## config.mk

```make
export PLATFORM = asap7
export DESIGN_NAME = matmul_seq_ctrl
export DESIGN_NICKNAME = d
export VERILOG_FILES = /design/src/rtl/matmul_seq_ctrl_pkg.sv /design/src/rtl/matmul_seq_ctrl_idx_counter.sv /design/src/rtl/matmul_seq_ctrl.sv
export SDC_FILE = /design/constraint.sdc
export NUM_CORES = 1
export LEC_CHECK = 0
export ABC_AREA = 1
export BUFFER_PORTS_ARGS = -buffer_cell BUFx2_ASAP7_75t_R
export CORE_MARGIN = 3
export CORE_UTILIZATION = 50
export CORNER = TC
export DETAILED_ROUTE_END_ITERATION = 7
export PLACE_DENSITY = 0.71
export SETUP_SLACK_MARGIN = 40.0
export SYNTH_ARGS = -nofsm -noshare
export SYNTH_HDL_FRONTEND = slang
export SYNTH_HIERARCHICAL = 1
export SYNTH_MINIMUM_KEEP_SIZE = 0
export SYNTH_SLANG_ARGS = --single-unit
```

## constraint.sdc

```tcl
# times in ps, capacitances in fF
create_clock -name clk -period 320 [get_ports clk]
set_input_delay 64 -clock clk [delete_from_list [all_inputs] [get_ports clk]]
set_output_delay 64 -clock clk [all_outputs]
set_load 1 [all_outputs]
```

## src/rtl/matmul_seq_ctrl_pkg.sv

```systemverilog
// Shared state encoding and width/address helpers for the matmul sequencer.
// The address-width formula is shared with the MAC datapath.
package matmul_seq_ctrl_pkg;

    typedef enum logic [1:0] {
        S_IDLE  = 2'd0,
        S_RUN   = 2'd1,
        S_DRAIN = 2'd2,
        S_DONE  = 2'd3
    } state_t;

    // Number of bits needed to hold v; zero still takes one bit.
    function automatic int log2(input int v);
        int b;
        b = 0;
        for (int t = v; t > 0; t = t >> 1) begin
            b++;
        end
        return (b == 0) ? 1 : b;
    endfunction

    function automatic int addr_width(input int n);
        return log2(n * n);
    endfunction

    function automatic int flat_addr(input int n, input int row, input int col);
        return n * row + col;
    endfunction

endpackage

```

## src/rtl/matmul_seq_ctrl_idx_counter.sv

```systemverilog
// Nested i/j/k loop counter with explicit compare-based wraps.
// Flags mark the last k of an element and the last issue of the matrix.
module matmul_seq_ctrl_idx_counter
    import matmul_seq_ctrl_pkg::*;
#(
    parameter int N  = 3,
    parameter int IW = log2(N)
) (
    input  logic          clk,
    input  logic          rst_n,
    input  logic          step,
    input  logic          clr,
    output logic [IW-1:0] i,
    output logic [IW-1:0] j,
    output logic [IW-1:0] k,
    output logic          last_k,
    output logic          last_all
);

    localparam logic [IW-1:0] LAST = IW'(N - 1);

    logic [IW-1:0] r_i;
    logic [IW-1:0] r_j;
    logic [IW-1:0] r_k;
    logic          w_last_i;
    logic          w_last_j;

    assign w_last_i = (r_i == LAST);
    assign w_last_j = (r_j == LAST);
    assign last_k   = (r_k == LAST);
    assign last_all = last_k && w_last_j && w_last_i;

    assign i = r_i;
    assign j = r_j;
    assign k = r_k;

    always_ff @(posedge clk or negedge rst_n) begin
        if (!rst_n) begin
            r_i <= '0;
            r_j <= '0;
            r_k <= '0;
        end else if (clr) begin
            r_i <= '0;
            r_j <= '0;
            r_k <= '0;
        end else if (step) begin
            if (last_k) begin
                r_k <= '0;
                if (w_last_j) begin
                    r_j <= '0;
                    r_i <= w_last_i ? '0 : r_i + 1'b1;
                end else begin
                    r_j <= r_j + 1'b1;
                end
            end else begin
                r_k <= r_k + 1'b1;
            end
        end
    end

endmodule

```

## src/rtl/matmul_seq_ctrl.sv

```systemverilog
// Sequencer for a shared single-MAC N x N matrix multiplier.
// Counters hold the next issue; the write flag rides one stage behind it.
module matmul_seq_ctrl
    import matmul_seq_ctrl_pkg::*;
#(
    parameter int N  = 3,
    parameter int IW = log2(N),
    parameter int AW = addr_width(N)
) (
    input  logic          clk,
    input  logic          rst_n,
    input  logic          start,
    input  logic          abort,
    input  logic          hold,
    output logic          busy,
    output logic          done,
    output logic [AW-1:0] x_addr,
    output logic [AW-1:0] y_addr,
    output logic          mac_en,
    output logic          mac_clr,
    output logic          o_we,
    output logic [AW-1:0] o_addr
);

    state_t        r_state;
    logic          r_busy;
    logic          r_done;
    logic          r_mac_en;
    logic          r_mac_clr;
    logic          r_o_we;
    logic          r_wr_pend;
    logic          r_last;
    logic [AW-1:0] r_x_addr;
    logic [AW-1:0] r_y_addr;
    logic [AW-1:0] r_o_addr;
    logic [AW-1:0] r_wr_addr;

    logic [IW-1:0] w_i;
    logic [IW-1:0] w_j;
    logic [IW-1:0] w_k;
    logic          w_last_k;
    logic          w_last_all;
    logic          w_active;
    logic          w_run_end;
    logic          w_issue;
    logic          w_clr;
    logic [AW-1:0] w_x_addr;
    logic [AW-1:0] w_y_addr;
    logic [AW-1:0] w_e_addr;

    matmul_seq_ctrl_idx_counter #(
        .N  (N),
        .IW (IW)
    ) u_idx (
        .clk      (clk),
        .rst_n    (rst_n),
        .step     (w_issue),
        .clr      (w_clr),
        .i        (w_i),
        .j        (w_j),
        .k        (w_k),
        .last_k   (w_last_k),
        .last_all (w_last_all)
    );

    assign w_active  = (r_state == S_RUN) || (r_state == S_DRAIN);
    // The final issue is on the bus this cycle; nothing more to issue.
    assign w_run_end = r_mac_en && r_last;
    assign w_clr     = w_active && abort;
    assign w_issue   = !hold &&
                       (((r_state == S_IDLE) && start) ||
                        ((r_state == S_RUN) && !abort && !w_run_end));

    assign w_x_addr = AW'(flat_addr(N, int'(w_i), int'(w_k)));
    assign w_y_addr = AW'(flat_addr(N, int'(w_k), int'(w_j)));
    assign w_e_addr = AW'(flat_addr(N, int'(w_i), int'(w_j)));

    always_ff @(posedge clk or negedge rst_n) begin
        if (!rst_n) begin
            r_state   <= S_IDLE;
            r_busy    <= 1'b0;
            r_done    <= 1'b0;
            r_mac_en  <= 1'b0;
            r_mac_clr <= 1'b0;
            r_o_we    <= 1'b0;
            r_wr_pend <= 1'b0;
            r_last    <= 1'b0;
            r_x_addr  <= '0;
            r_y_addr  <= '0;
            r_o_addr  <= '0;
            r_wr_addr <= '0;
        end else begin
            r_mac_en  <= w_issue;
            r_mac_clr <= w_issue && (w_k == '0);
            r_x_addr  <= w_issue ? w_x_addr : '0;
            r_y_addr  <= w_issue ? w_y_addr : '0;
            r_wr_pend <= w_issue && w_last_k;
            r_wr_addr <= (w_issue && w_last_k) ? w_e_addr : '0;
            r_last    <= w_issue && w_last_all;
            // A pending write fires through hold but not through abort.
            r_o_we    <= r_wr_pend && !w_clr;
            r_o_addr  <= (r_wr_pend && !w_clr) ? r_wr_addr : '0;
            r_done    <= 1'b0;
            unique case (r_state)
                S_IDLE: begin
                    if (start) begin
                        r_state <= S_RUN;
                        r_busy  <= 1'b1;
                    end
                end
                S_RUN: begin
                    if (abort) begin
                        r_state <= S_IDLE;
                        r_busy  <= 1'b0;
                    end else if (w_run_end) begin
                        r_state <= S_DRAIN;
                    end
                end
                S_DRAIN: begin
                    r_busy <= 1'b0;
                    if (abort) begin
                        r_state <= S_IDLE;
                    end else begin
                        r_state <= S_DONE;
                        r_done  <= 1'b1;
                    end
                end
                S_DONE: begin
                    r_state <= S_IDLE;
                end
                default: begin
                    r_state <= S_IDLE;
                end
            endcase
        end
    end

    assign busy    = r_busy;
    assign done    = r_done;
    assign x_addr  = r_x_addr;
    assign y_addr  = r_y_addr;
    assign mac_en  = r_mac_en;
    assign mac_clr = r_mac_clr;
    assign o_we    = r_o_we;
    assign o_addr  = r_o_addr;

endmodule

```

==> results of run 1 <==
-- sequential cells by signal, summed over array words and instances, names as in the netlist, 2 cells and up --
signal / count
u_idx/i: 2
r_wr_addr: 4
u_idx/k: 2
r_state: 2
x_addr: 4
o_addr: 4
u_idx/j: 2
y_addr: 4
-- synthesized netlist by cell type (2+ instances only) --
cell type	count	area share [%]
AND2x2	4	1.4
AND3x1	5	1.8
AND4x1	4	1.7
AND4x2	3	1.4
AO21x1	6	2.1
AOI21x1	6	2.9
BUFx2	2	0.59
DFFASRHQNx1	31	48
INVx1	35	6.2
INVx2	6	1.4
NAND2x1	8	2.9
NAND2x2	2	1.2
NAND3x1	3	2.0
NOR2x1	19	6.8
NOR2x2	3	1.8
NOR3x1	2	1.3
OA21x2	2	0.83
OAI21x1	5	2.4
OR3x1	3	1.1
TIEHIx1	2	0.36
XNOR2x2	3	2.0
XOR2x2	5	3.3
-- path summary, 6_finish.rpt --
path / depth (start not counted) / to / from / slack (ps)
worst max-delay path: 8 / u_idx/i[0] / r_state[0] / 45
worst min-delay path: 1 / o_addr[2] / rst_n / 32
worst max register to register: 8 / u_idx/i[0] / r_state[0] / 45
worst min register to register: 1 / o_addr[1] / r_wr_addr[1] / 50
max in group asynchronous: 1 / u_idx/j[0] / rst_n / 255
min in group clk: 3 / r_state[1] / abort / 42
-- layout make-up --
type / instances / area, um2 / share of cell area [%]
clock buffers: 8 / 0.7873 / 2.611
inverters: 43 / 2.085 / 6.915
multi-input cells: 90 / 10.40 / 34.48
flip-flops and latches: 31 / 11.75 / 38.97
well taps: 50 / 1.458 / 4.836
tie cells: 31 / 1.356 / 4.497
repair buffers: 30 / 2.318 / 7.689
-- stage by stage --
step | hold WS (ps) | utilization (%) | power (W) | area [um2]
after floorplan | 42.84 | - | 0.0003914 | 25.84
after global placement | 52.60 | 61.02 | 0.0004196 | 28.69
after detailed placement | 53.13 | 61.02 | 0.0004241 | 28.69
after CTS | 33.16 | 63.07 | 0.0005098 | 29.66
after global routing | 32.87 | 64.12 | 0.0005459 | 30.15
final | 31.79 | 64.12 | 0.0005219 | 30.15
-- metal layers --
layer | vias to the layer above | wire length, um | global-route usage (%)
M1 | 603 | - | -
M2 | 825 | 148 | 6.811
M3 | 59 | 217 | 6.439
M4 | 18 | 27 | 1.047
M5 | 0 | 16 | 1.235
M6 | 0 | 0 | 0
M7 | - | 0 | 0
-- cell usage in the layout (no fill, tap or decap), types with 2 or more instances in the layout --
cell	n
OR3x1	3
INVx2	6
AO21x1	6
NAND3x1	3
DFFASRHQNx1	31
BUFx8	2
NAND2x1	8
AND2x2	4
BUFx3	9
XOR2x2	5
AND4x2	3
NOR2x1	18
AND3x1	5
INVx3	2
NOR2x2	4
NOR3x1	2
AND4x1	4
XNOR2x2	3
INVx1	34
BUFx2	27
OAI21x1	5
OA21x2	2
TIEHIx1	31
AOI21x1	6
NAND2x2	2
-- critical path: cells and delay by family (launching register included) --
family          cells  cell delay (ps)
simple gates        4               93
flops               1               87
compound gates      3               66
buf+inv             1               13
-- where the power goes --
group	total, W	internal, W	leakage [nW]	switching [W]
registers	0.000134	0.000113	4.55	0.0000209
clock network	0.0000774	0.0000397	0.887	0.0000377
logic	0.000310	0.000136	14.2	0.000174
-- timing repair --
action	4_1_cts	5_1_grt
pin swaps	1	5
gates resized for setup	0	1
setup endpoints to repair	3	8
hold endpoints to repair	0	0
setup buffers	2	5
-- kinds of logic after synthesis --
family / count (synthesis) / synth area share [%]
flip-flops: 31 / 47.92
adder cells (fa/ha/maj): 2 / 1.367
buffers and inverters: 46 / 9.572
other: 2 / 0.3567
AND/OR/NAND/NOR: 60 / 26.63
AO/OA/AOI/OAI: 20 / 8.918
XOR/XNOR: 8 / 5.232
==> out/metrics.csv, run 1 <==
metric,value,unit
outcome,"finished, final reports clean",
Mapped Cells,169,
final setup vio count,0,
Hold/Removal Path Class,primary input to async pin,
"Worst Path Class, Setup",register to register,
Layout area overhead,22.95,%
initial DRC count,96,
core area,47.02,um2
Worst setup SP type,register,
final wirelength,410,um
first-pass GRT wire length,693,um
residual DRC count,0,
antenna cells,0,
"Clk Latency, worst-skew pair",50,ps
Total GRT Usage,3.206,%
Slew @ Worst Pin,135.5,ps
Synth Cell Area,24.52,um2
vias per cell,5.318,
FP Rows,25,
asr flop ratio synth,100.0,%
die height,13.00,um
"Cell Count, Final, Fillers Out",283,
Slew Limit Fails,0,
placed insts,268,
first drt pass iteration count,3,
vias in the first global route,1454,
Die W,13.00,um
Critical Path Max Stage Delay,87,ps
Fmax,3634,MHz
Synth Warn #,33,
clk buf depth,2,
power density cells,17310,nW/um2
clock root cell,BUFx2,
nature of the critical path endpoint,register,
crit path max-delay cell type,DFFASRHQNx1,
RSZ-0062 raised after global routing,true,
die area,169.1,um2
total grt overflow,0,
Worst-path clk slew,28,ps
I/O pins,22,
share of the yosys chip area belonging to registers,47.92,%
via count,1505,
post-synthesis register bit count,31,
Initial Util,52.16,%
Clock Sinks,31,
Final Critical Period,275.2,ps
fin worst setup slack,44.83,ps
critical-path cell list,AND2x4 -> NAND2x2 -> OAI21x1 -> NAND2x2 -> INVx3 -> AOI21x1 -> NOR2x1 -> AOI21x1,
WP data required,355,ps
ratio of cells with drive above 1 in the final layout,31.76,%
hpwl dp,324.5,um
ANT nets after route,0,
crit-path max FO,6,
dpl ws,36.35,ps
largest net degree at the start of global routing,32,
synth unique cells,32,
TritonCTS Buffers,5,
maxcap violations,0,
Syn Area/Cell,0.1451,um2
fillcell total,242,
final period utilization,85.99,%
H-tree depth,2,
Routed WL per cell,1.449,um
# hold bufs at CTS,0,
GPL Wtd Cong,0.5118,
critical path arrival,310,ps
final net count,238,
port buffer count,21,
Final Hold Vio Count,0,
Synth Flop Type,DFFASRHQNx1,
clk_skew,4.157,ps
Lkg Pwr,19.67,nW
Peak VDD IR,0.003291,V
Worst slew margin,57.64,%
setup TNS,0,ps
CTS tree,done,
Power figures use the tool's default switching activity.
==> run 2: changes to the inputs <==
--- a/config.mk
+++ b/config.mk
@@ -11,6 +11,7 @@
 export CORE_UTILIZATION = 50
 export CORNER = TC
 export DETAILED_ROUTE_END_ITERATION = 7
+export GPL_TIMING_DRIVEN = 0
 export PLACE_DENSITY = 0.71
 export SETUP_SLACK_MARGIN = 40.0
 export SYNTH_ARGS = -nofsm -noshare
==> out/metrics.csv, run 2 (synthesis results as in run 1) <==
metric,value,unit,change
crit-path max FO,8,,was 6
Slew @ Worst Pin,132.5,ps,was 135.5 ps
port buffer count,21,,unchanged
CTS tree,done,,unchanged
Total GRT Usage,3.041,%,was 3.206%
hpwl dp,324.5,um,unchanged
first drt pass iteration count,3,,unchanged
cell repeated most along the worst path,INVx1,,
H-tree depth,2,,unchanged
Final Hold Vio Count,0,,unchanged
Final Critical Period,274.6,ps,was 275.2 ps
I/O pins,22,,unchanged
Worst-path clk slew,28,ps,about the same
outcome,"finished, final reports clean",,unchanged
crit path to,y_addr[2],,was u_idx/i[0]
Lkg Pwr,21.53,nW,was 19.67 nW
clock root cell,BUFx2,,unchanged
final wirelength,417,um,was 410 um
"Worst Path Class, Setup",register to register,,unchanged
"most common cell after layout, fill and taps aside",INVx1,,unchanged
Critical Path Max Stage Delay,82,ps,was 87 ps
placed insts,269,,was 268
final period utilization,85.83,%,was 85.99%
first-pass GRT wire length,665,um,was 693 um
vias in the first global route,1499,,was 1454
Hold/Removal Path Class,primary input to async pin,,unchanged
Fmax,3641,MHz,was 3634 MHz
largest net degree at the start of global routing,32,,unchanged
GPL Wtd Cong,0.4996,,was 0.5118
"Clk Latency, worst-skew pair",50,ps,about the same
Setup crit start,u_idx/k[0],,was r_state[0]
RSZ-0062 raised after global routing,false,,was true
worst reg2reg path depth,6,,was 8
area taken by multi-input logic gates,10.34,um2,was 10.40 um2
critical-path cell list,INVx5 -> INVx1 -> FAx1 -> AND3x1 -> INVx1 -> AOI21x1,,was AND2x4 -> NAND2x2 -> OAI21x1 -> NAND2x2 -> INVx3 -> AOI21x1 -> NOR2x1 -> AOI21x1
sequential cell area,11.75,um2,unchanged
"commonest cells after routing, fill and taps aside","INVx1 (33), DFFASRHQNx1 (31), TIEHIx1 (31)",,"was INVx1 (34), DFFASRHQNx1 (31), TIEHIx1 (31)"
final net count,248,,was 238
clk buf depth,2,,unchanged
Slew Limit Fails,0,,unchanged
final setup vio count,0,,unchanged
core area,47.02,um2,unchanged
maxcap violations,0,,unchanged
WP data required,351,ps,was 355 ps
ratio of cells with drive above 1 in the final layout,34.57,%,was 31.76%
Worst setup SP type,register,,unchanged
power density cells,17480,nW/um2,was 17310 nW/um2
die height,13.00,um,unchanged
critical path arrival,306,ps,was 310 ps
residual DRC count,0,,unchanged
total grt overflow,0,,unchanged
FP Rows,25,,unchanged
Die W,13.00,um,unchanged
crit path max-delay cell type,DFFASRHQNx1,,unchanged
fillcell total,253,,was 242
clk_skew,4.608,ps,was 4.157 ps
Worst slew margin,58.60,%,was 57.64%
dpl ws,-18.25,ps,was 36.35 ps
fin worst setup slack,45.35,ps,was 44.83 ps
R2R Path End,y_addr[2],,was u_idx/i[0]
initial DRC count,30,,was 96
Clock Sinks,31,,unchanged
"reg-to-reg slack, setup",45,ps,about the same
vias per cell,5.304,,was 5.318
die area,169.1,um2,unchanged
nature of the critical path endpoint,register,,unchanged
via count,1554,,was 1505
antenna cells,0,,unchanged
ANT nets after route,0,,unchanged
Layout area overhead,26.93,%,was 22.95%
Initial Util,52.16,%,unchanged
Peak VDD IR,0.003859,V,was 0.003291 V
Routed WL per cell,1.423,um,was 1.449 um
"Cell Count, Final, Fillers Out",293,,was 283
R2R Path Start,u_idx/k[0],,was r_state[0]
TritonCTS Buffers,5,,unchanged
## run 2: worst min path at each step
stage,startpoint,endpoint,slack (ps),depth (start not counted)
6_report,rst_n,o_addr[2],33,1
5_1_grt,rst_n,x_addr[2],34,1
4_1_cts,rst_n,x_addr[2],33,1
3_5_place_dp,r_wr_addr[1],o_addr[1],53,1
3_3_place_gp,r_wr_addr[1],o_addr[1],53,1
2_1_floorplan,rst_n,busy,43,0
## run 2: cell type report
type | instances | share of cell area, %
buffer | 3 | 1.311
clock buffer | 8 | 2.529
inverter | 43 | 6.745
multi-input combinational | 90 | 33.21
sequential | 31 | 37.75
tap | 50 | 4.684
tie | 31 | 4.356
timing repair buffer | 37 | 9.415
## run 2: routing by layer
layer | track usage (%) | wire (um) | vias to the layer above
M6 | 0 | 0 | 0
M7 | 0 | 0 | -
M4 | 1.071 | 30 | 16
M1 | - | - | 622
M3 | 6.512 | 220 | 77
M5 | 1.138 | 18 | 0
M2 | 5.951 | 147 | 839
## run 2: worst max-delay path: cells and delay by family, from the launching register on
| kind | cells | cell delay [ps] |
|---|---|---|
| compound gates | 1 | 12 |
| buf+inv | 3 | 60 |
| flops | 1 | 82 |
| fa+ha+maj | 1 | 60 |
| simple gates | 1 | 40 |
## run 2: per-stage QoR
stage | instance area [um2] | util [%] | TNS [ps] | total power [W] | hold WS (ps)
floorplan | 25.84 | - | 0 | 0.0003914 | 42.84
global route | 31.13 | 66.20 | 0 | 0.0005651 | 34.29
CTS | 30.22 | 64.28 | 0 | 0.0005221 | 33.11
global placement | 28.82 | 61.30 | -41.79 | 0.0004226 | 52.73
detailed placement | 28.82 | 61.30 | -64.65 | 0.0004288 | 53.10
finish | 31.13 | 66.20 | 0 | 0.0005442 | 33.05
## run 2: report_power, final
| part | total (W) | leakage [nW] | internal, W | switching [W] |
|---|---|---|---|---|
| logic | 0.000339 | 16.1 | 0.000154 | 0.000184 |
| clock network | 0.0000767 | 0.887 | 0.0000397 | 0.0000370 |
| registers | 0.000129 | 4.55 | 0.000113 | 0.0000154 |
## run 2: repair_timing
action | CTS | global route
hold buffers | 0 | 0
setup endpoints to repair | 8 | 7
pin swaps | 1 | 5
gates resized for setup | 0 | 4
setup buffers | 7 | 9
==> run 3: changes to the inputs <==
--- a/config.mk
+++ b/config.mk
@@ -7,6 +7,7 @@
 export LEC_CHECK = 0
 export ABC_AREA = 1
 export BUFFER_PORTS_ARGS = -buffer_cell BUFx2_ASAP7_75t_R
+export CAP_MARGIN = 10
 export CORE_MARGIN = 3
 export CORE_UTILIZATION = 50
 export CORNER = TC
@@ -16,6 +17,4 @@
 export SETUP_SLACK_MARGIN = 40.0
 export SYNTH_ARGS = -nofsm -noshare
 export SYNTH_HDL_FRONTEND = slang
-export SYNTH_HIERARCHICAL = 1
-export SYNTH_MINIMUM_KEEP_SIZE = 0
 export SYNTH_SLANG_ARGS = --single-unit
==> out/metrics.csv, run 3 <==
metric,value,unit,change
outcome,"finished, final reports clean",,unchanged
post-synthesis adder-cell area fraction,0.8584,%,was 1.367%
post-synthesis compound-gate area fraction,11.10,%,was 8.918%
GPL Wtd Cong,0.5153,,was 0.4996
post-route cell area,28.87,um2,was 31.13 um2
Top delay family on crit path,buffers and inverters,,was flip-flops
most frequent cell after synthesis,INVx1,,unchanged
largest net degree at the start of global routing,32,,unchanged
TritonCTS Buffers,5,,unchanged
Worst setup SP type,register,,unchanged
"most common cell after layout, fill and taps aside",INVx1,,unchanged
first-pass GRT wire length,665,um,unchanged
post-synthesis simple-gate area fraction,24.71,%,was 26.63%
critical path arrival,301,ps,was 306 ps
M2 GRT Util,5.879,%,was 5.951%
Mapped Cells,170,,was 169
Fmax,3742,MHz,was 3641 MHz
crit path max-delay cell type,DFFASRHQNx1,,unchanged
Worst-path clk slew,32,ps,was 28 ps
"Clk Latency, worst-skew pair",52,ps,was 50 ps
I/O pins,22,,unchanged
Hold/Removal Path Class,primary input to async pin,,unchanged
vias in the first global route,1447,,was 1499
R2R Path Start,u_idx.j[1],,was u_idx/k[0]
crit path to,y_addr[1],,was y_addr[2]
fillcell total,238,,was 253
WP data required,354,ps,was 351 ps
critical-path cell list,BUFx2 -> INVx1 -> FAx1 -> BUFx3 -> NOR2x1 -> INVx1 -> AND3x1,,was INVx5 -> INVx1 -> FAx1 -> AND3x1 -> INVx1 -> AOI21x1
worst reg2reg path depth,7,,was 6
post-synthesis register bit count,31,,unchanged
Final Critical Period,267.3,ps,was 274.6 ps
die height,12.90,um,was 13.00 um
share of the yosys chip area belonging to registers,49.42,%,was 47.92%
Routed WL per cell,1.424,um,was 1.423 um
antenna cells,0,,unchanged
Slew @ Worst Pin,134.0,ps,was 132.5 ps
post-synth top area share,49.42,%,was 47.92%
Post-synth top cells,"INVx1 (42), DFFASRHQNx1 (31), AND3x1 (15)",,"was INVx1 (35), DFFASRHQNx1 (31), NOR2x1 (19)"
XOR/XNOR share of the synthesized area,2.698,%,was 5.232%
M3 Track Usage GR,6.873,%,was 6.512%
# hold bufs at CTS,0,,unchanged
Layout area overhead,21.40,%,was 26.93%
Synth Flop Type,DFFASRHQNx1,,unchanged
vias per cell,5.176,,was 5.304
final setup vio count,0,,unchanged
Die W,12.90,um,was 13.00 um
power density cells,13740,nW/um2,was 17480 nW/um2
final period utilization,83.52,%,was 85.83%
Initial Util,53.51,%,was 52.16%
Total GRT Usage,3.105,%,was 3.041%
Slew Limit Fails,0,,unchanged
ANT nets after route,0,,unchanged
ratio of cells with drive above 1 in the final layout,25.65,%,was 34.57%
FP Rows,24,,was 25
RSZ-0062 raised after global routing,false,,unchanged
Lkg Pwr,19.03,nW,was 21.53 nW
synth unique cells,27,,was 32
Peak VDD IR,0.002647,V,was 0.003859 V
core area,44.44,um2,was 47.02 um2
initial DRC count,42,,was 30
die area,166.3,um2,was 169.1 um2
CP Depth,7,,was 6
"reg-to-reg slack, setup",53,ps,was 45 ps
Buf/Inv on CP,4,,was 3
final net count,235,,was 248
asr flop ratio synth,100.0,%,unchanged
Area after DPL,28.02,um2,was 28.82 um2
nature of the critical path endpoint,register,,unchanged
maxcap violations,0,,unchanged
clk buf depth,2,,unchanged
H-tree depth,2,,unchanged
grt peak-use layer,M3,,unchanged
residual DRC count,0,,unchanged
cell repeated most along the worst path,INVx1,,unchanged
Synth Cell Area,23.78,um2,was 24.52 um2
port buffer count,21,,unchanged
Worst slew margin,58.12,%,was 58.60%
Syn Area/Cell,0.1399,um2,was 0.1451 um2
crit-path max FO,6,,was 8
"area leader, netlist",DFFASRHQNx1,,unchanged
Final Hold Vio Count,0,,unchanged
CTS tree,done,,unchanged
Critical Path Max Stage Delay,60,ps,was 82 ps
main combinational cell family by area after synthesis,simple AND/OR/NAND/NOR gates,,unchanged
clock root cell,BUFx2,,unchanged
R2R Path End,y_addr[1],,was y_addr[2]
"Worst Path Class, Setup",register to register,,unchanged
Setup crit start,u_idx.j[1],,was u_idx/k[0]
setup TNS,0,ps,unchanged
main area contributors after synthesis,"DFFASRHQNx1 (49%), INVx1 (7.7%), AND3x1 (5.5%)",,"was DFFASRHQNx1 (48%), NOR2x1 (6.8%), INVx1 (6.2%)"
total grt overflow,0,,unchanged
hpwl dp,317.8,um,was 324.5 um
final wirelength,396,um,was 417 um
via count,1439,,was 1554
M4 usage in global routing,1.411,%,was 1.071%
"commonest cells after routing, fill and taps aside","INVx1 (41), DFFASRHQNx1 (31), TIEHIx1 (31)",,"was INVx1 (33), DFFASRHQNx1 (31), TIEHIx1 (31)"
Synth Warn #,1,,was 33
Clock Sinks,31,,unchanged
clk_skew,4.952,ps,was 4.608 ps
first drt pass iteration count,2,,was 3
run 3: changes by cell type in the layout (fill, tap and decap cells not counted), moves of 3 or more:
cell     delta
NAND2x1     +6
INVx1       +8
NOR2x1      -5
BUFx3      -14
INVx2       -4
XNOR2x2     -3
OA21x2      +3
AND4x2      -3
AND3x1     +10
AND4x1      -4
run 3: worst register-to-register path, stage delays in order, from the launching register on:
cell and delay [ps]:
DFFASRHQNx1 60, BUFx2 30, INVx1 30, FAx1 56, BUFx3 26, NOR2x1 13, INVx1 10, AND3x1 24
run 3: worst min path at each step:
stage / depth (start not counted) / slack, ps / to
final: 1 / 28 / busy
after global routing: 1 / 31 / r_state[0]
after CTS: 1 / 31 / y_addr[3]
after detailed placement: 2 / 62 / o_addr[3]
after global placement: 2 / 61 / o_addr[0]
after floorplan: 0 / 43 / busy
run 3: logic make-up (layout without fill, tap and decap cells):
logic type	count (synthesis)	in the layout
DFF	31	31
other	1	31
xor gates and xnor gates	4	4
and+or+nand+nor	58	58
AOI/OAI and AO/OA	24	24
buffers and inverters	51	81
adders and majority gates	1	1
run 3: through the flow:
| stage | instances | util, % | total power, W | setup WS (ps) | hold slack, ps |
|---|---|---|---|---|---|
| finish | 278 | 64.96 | 0.0003967 | 52.74 | 27.97 |
| global route | 278 | 64.96 | 0.0004151 | 41.00 | 30.97 |
| CTS | 277 | 64.73 | 0.0003930 | 42.77 | 30.65 |
| detailed placement | 269 | 63.06 | 0.0003199 | 46.13 | 62.21 |
| global placement | 269 | 63.06 | 0.0003171 | 51.31 | 60.87 |
| floorplan | 200 | - | 0.0002899 | 63.36 | 42.84 |
run 3: power breakdown:
| group | internal (W) | switching (W) |
|---|---|---|
| Sequential | 0.000104 | 0.00000942 |
| Combinational | 0.0000885 | 0.000121 |
| Clock | 0.0000319 | 0.0000422 |
| Total | 0.000224 | 0.000173 |
run 3: layout make-up:
cell class | instances | area (um2) | share of cell area [%]
plain buffers | 6 | 0.5978 | 2.071
clock buffers | 6 | 0.5686 | 1.970
clock inverters | 2 | 0.1750 | 0.6061
inverters | 45 | 2.041 | 7.071
multi-input cells | 87 | 9.360 | 32.42
flip-flops and latches | 31 | 11.75 | 40.71
well taps | 48 | 1.400 | 4.848
tie cells | 31 | 1.356 | 4.697
repair buffers | 22 | 1.618 | 5.606
run 3: what timing repair did:
item	CTS	global route
endpoints found under the hold margin	0	0
resized for setup	0	1
cloned	0	0
setup buffers	0	1
endpoints found under the setup margin	1	1
pin swaps	1	1
run 3: layer usage:
metal / wire [um] / up-vias / share of wire (%)
M7: 0 / - / 0
M6: 0 / 0 / 0
M5: 9 / 0 / 2.3
M4: 33 / 18 / 8.3
M3: 214 / 57 / 54
M2: 138 / 773 / 35
M1: - / 591 / -
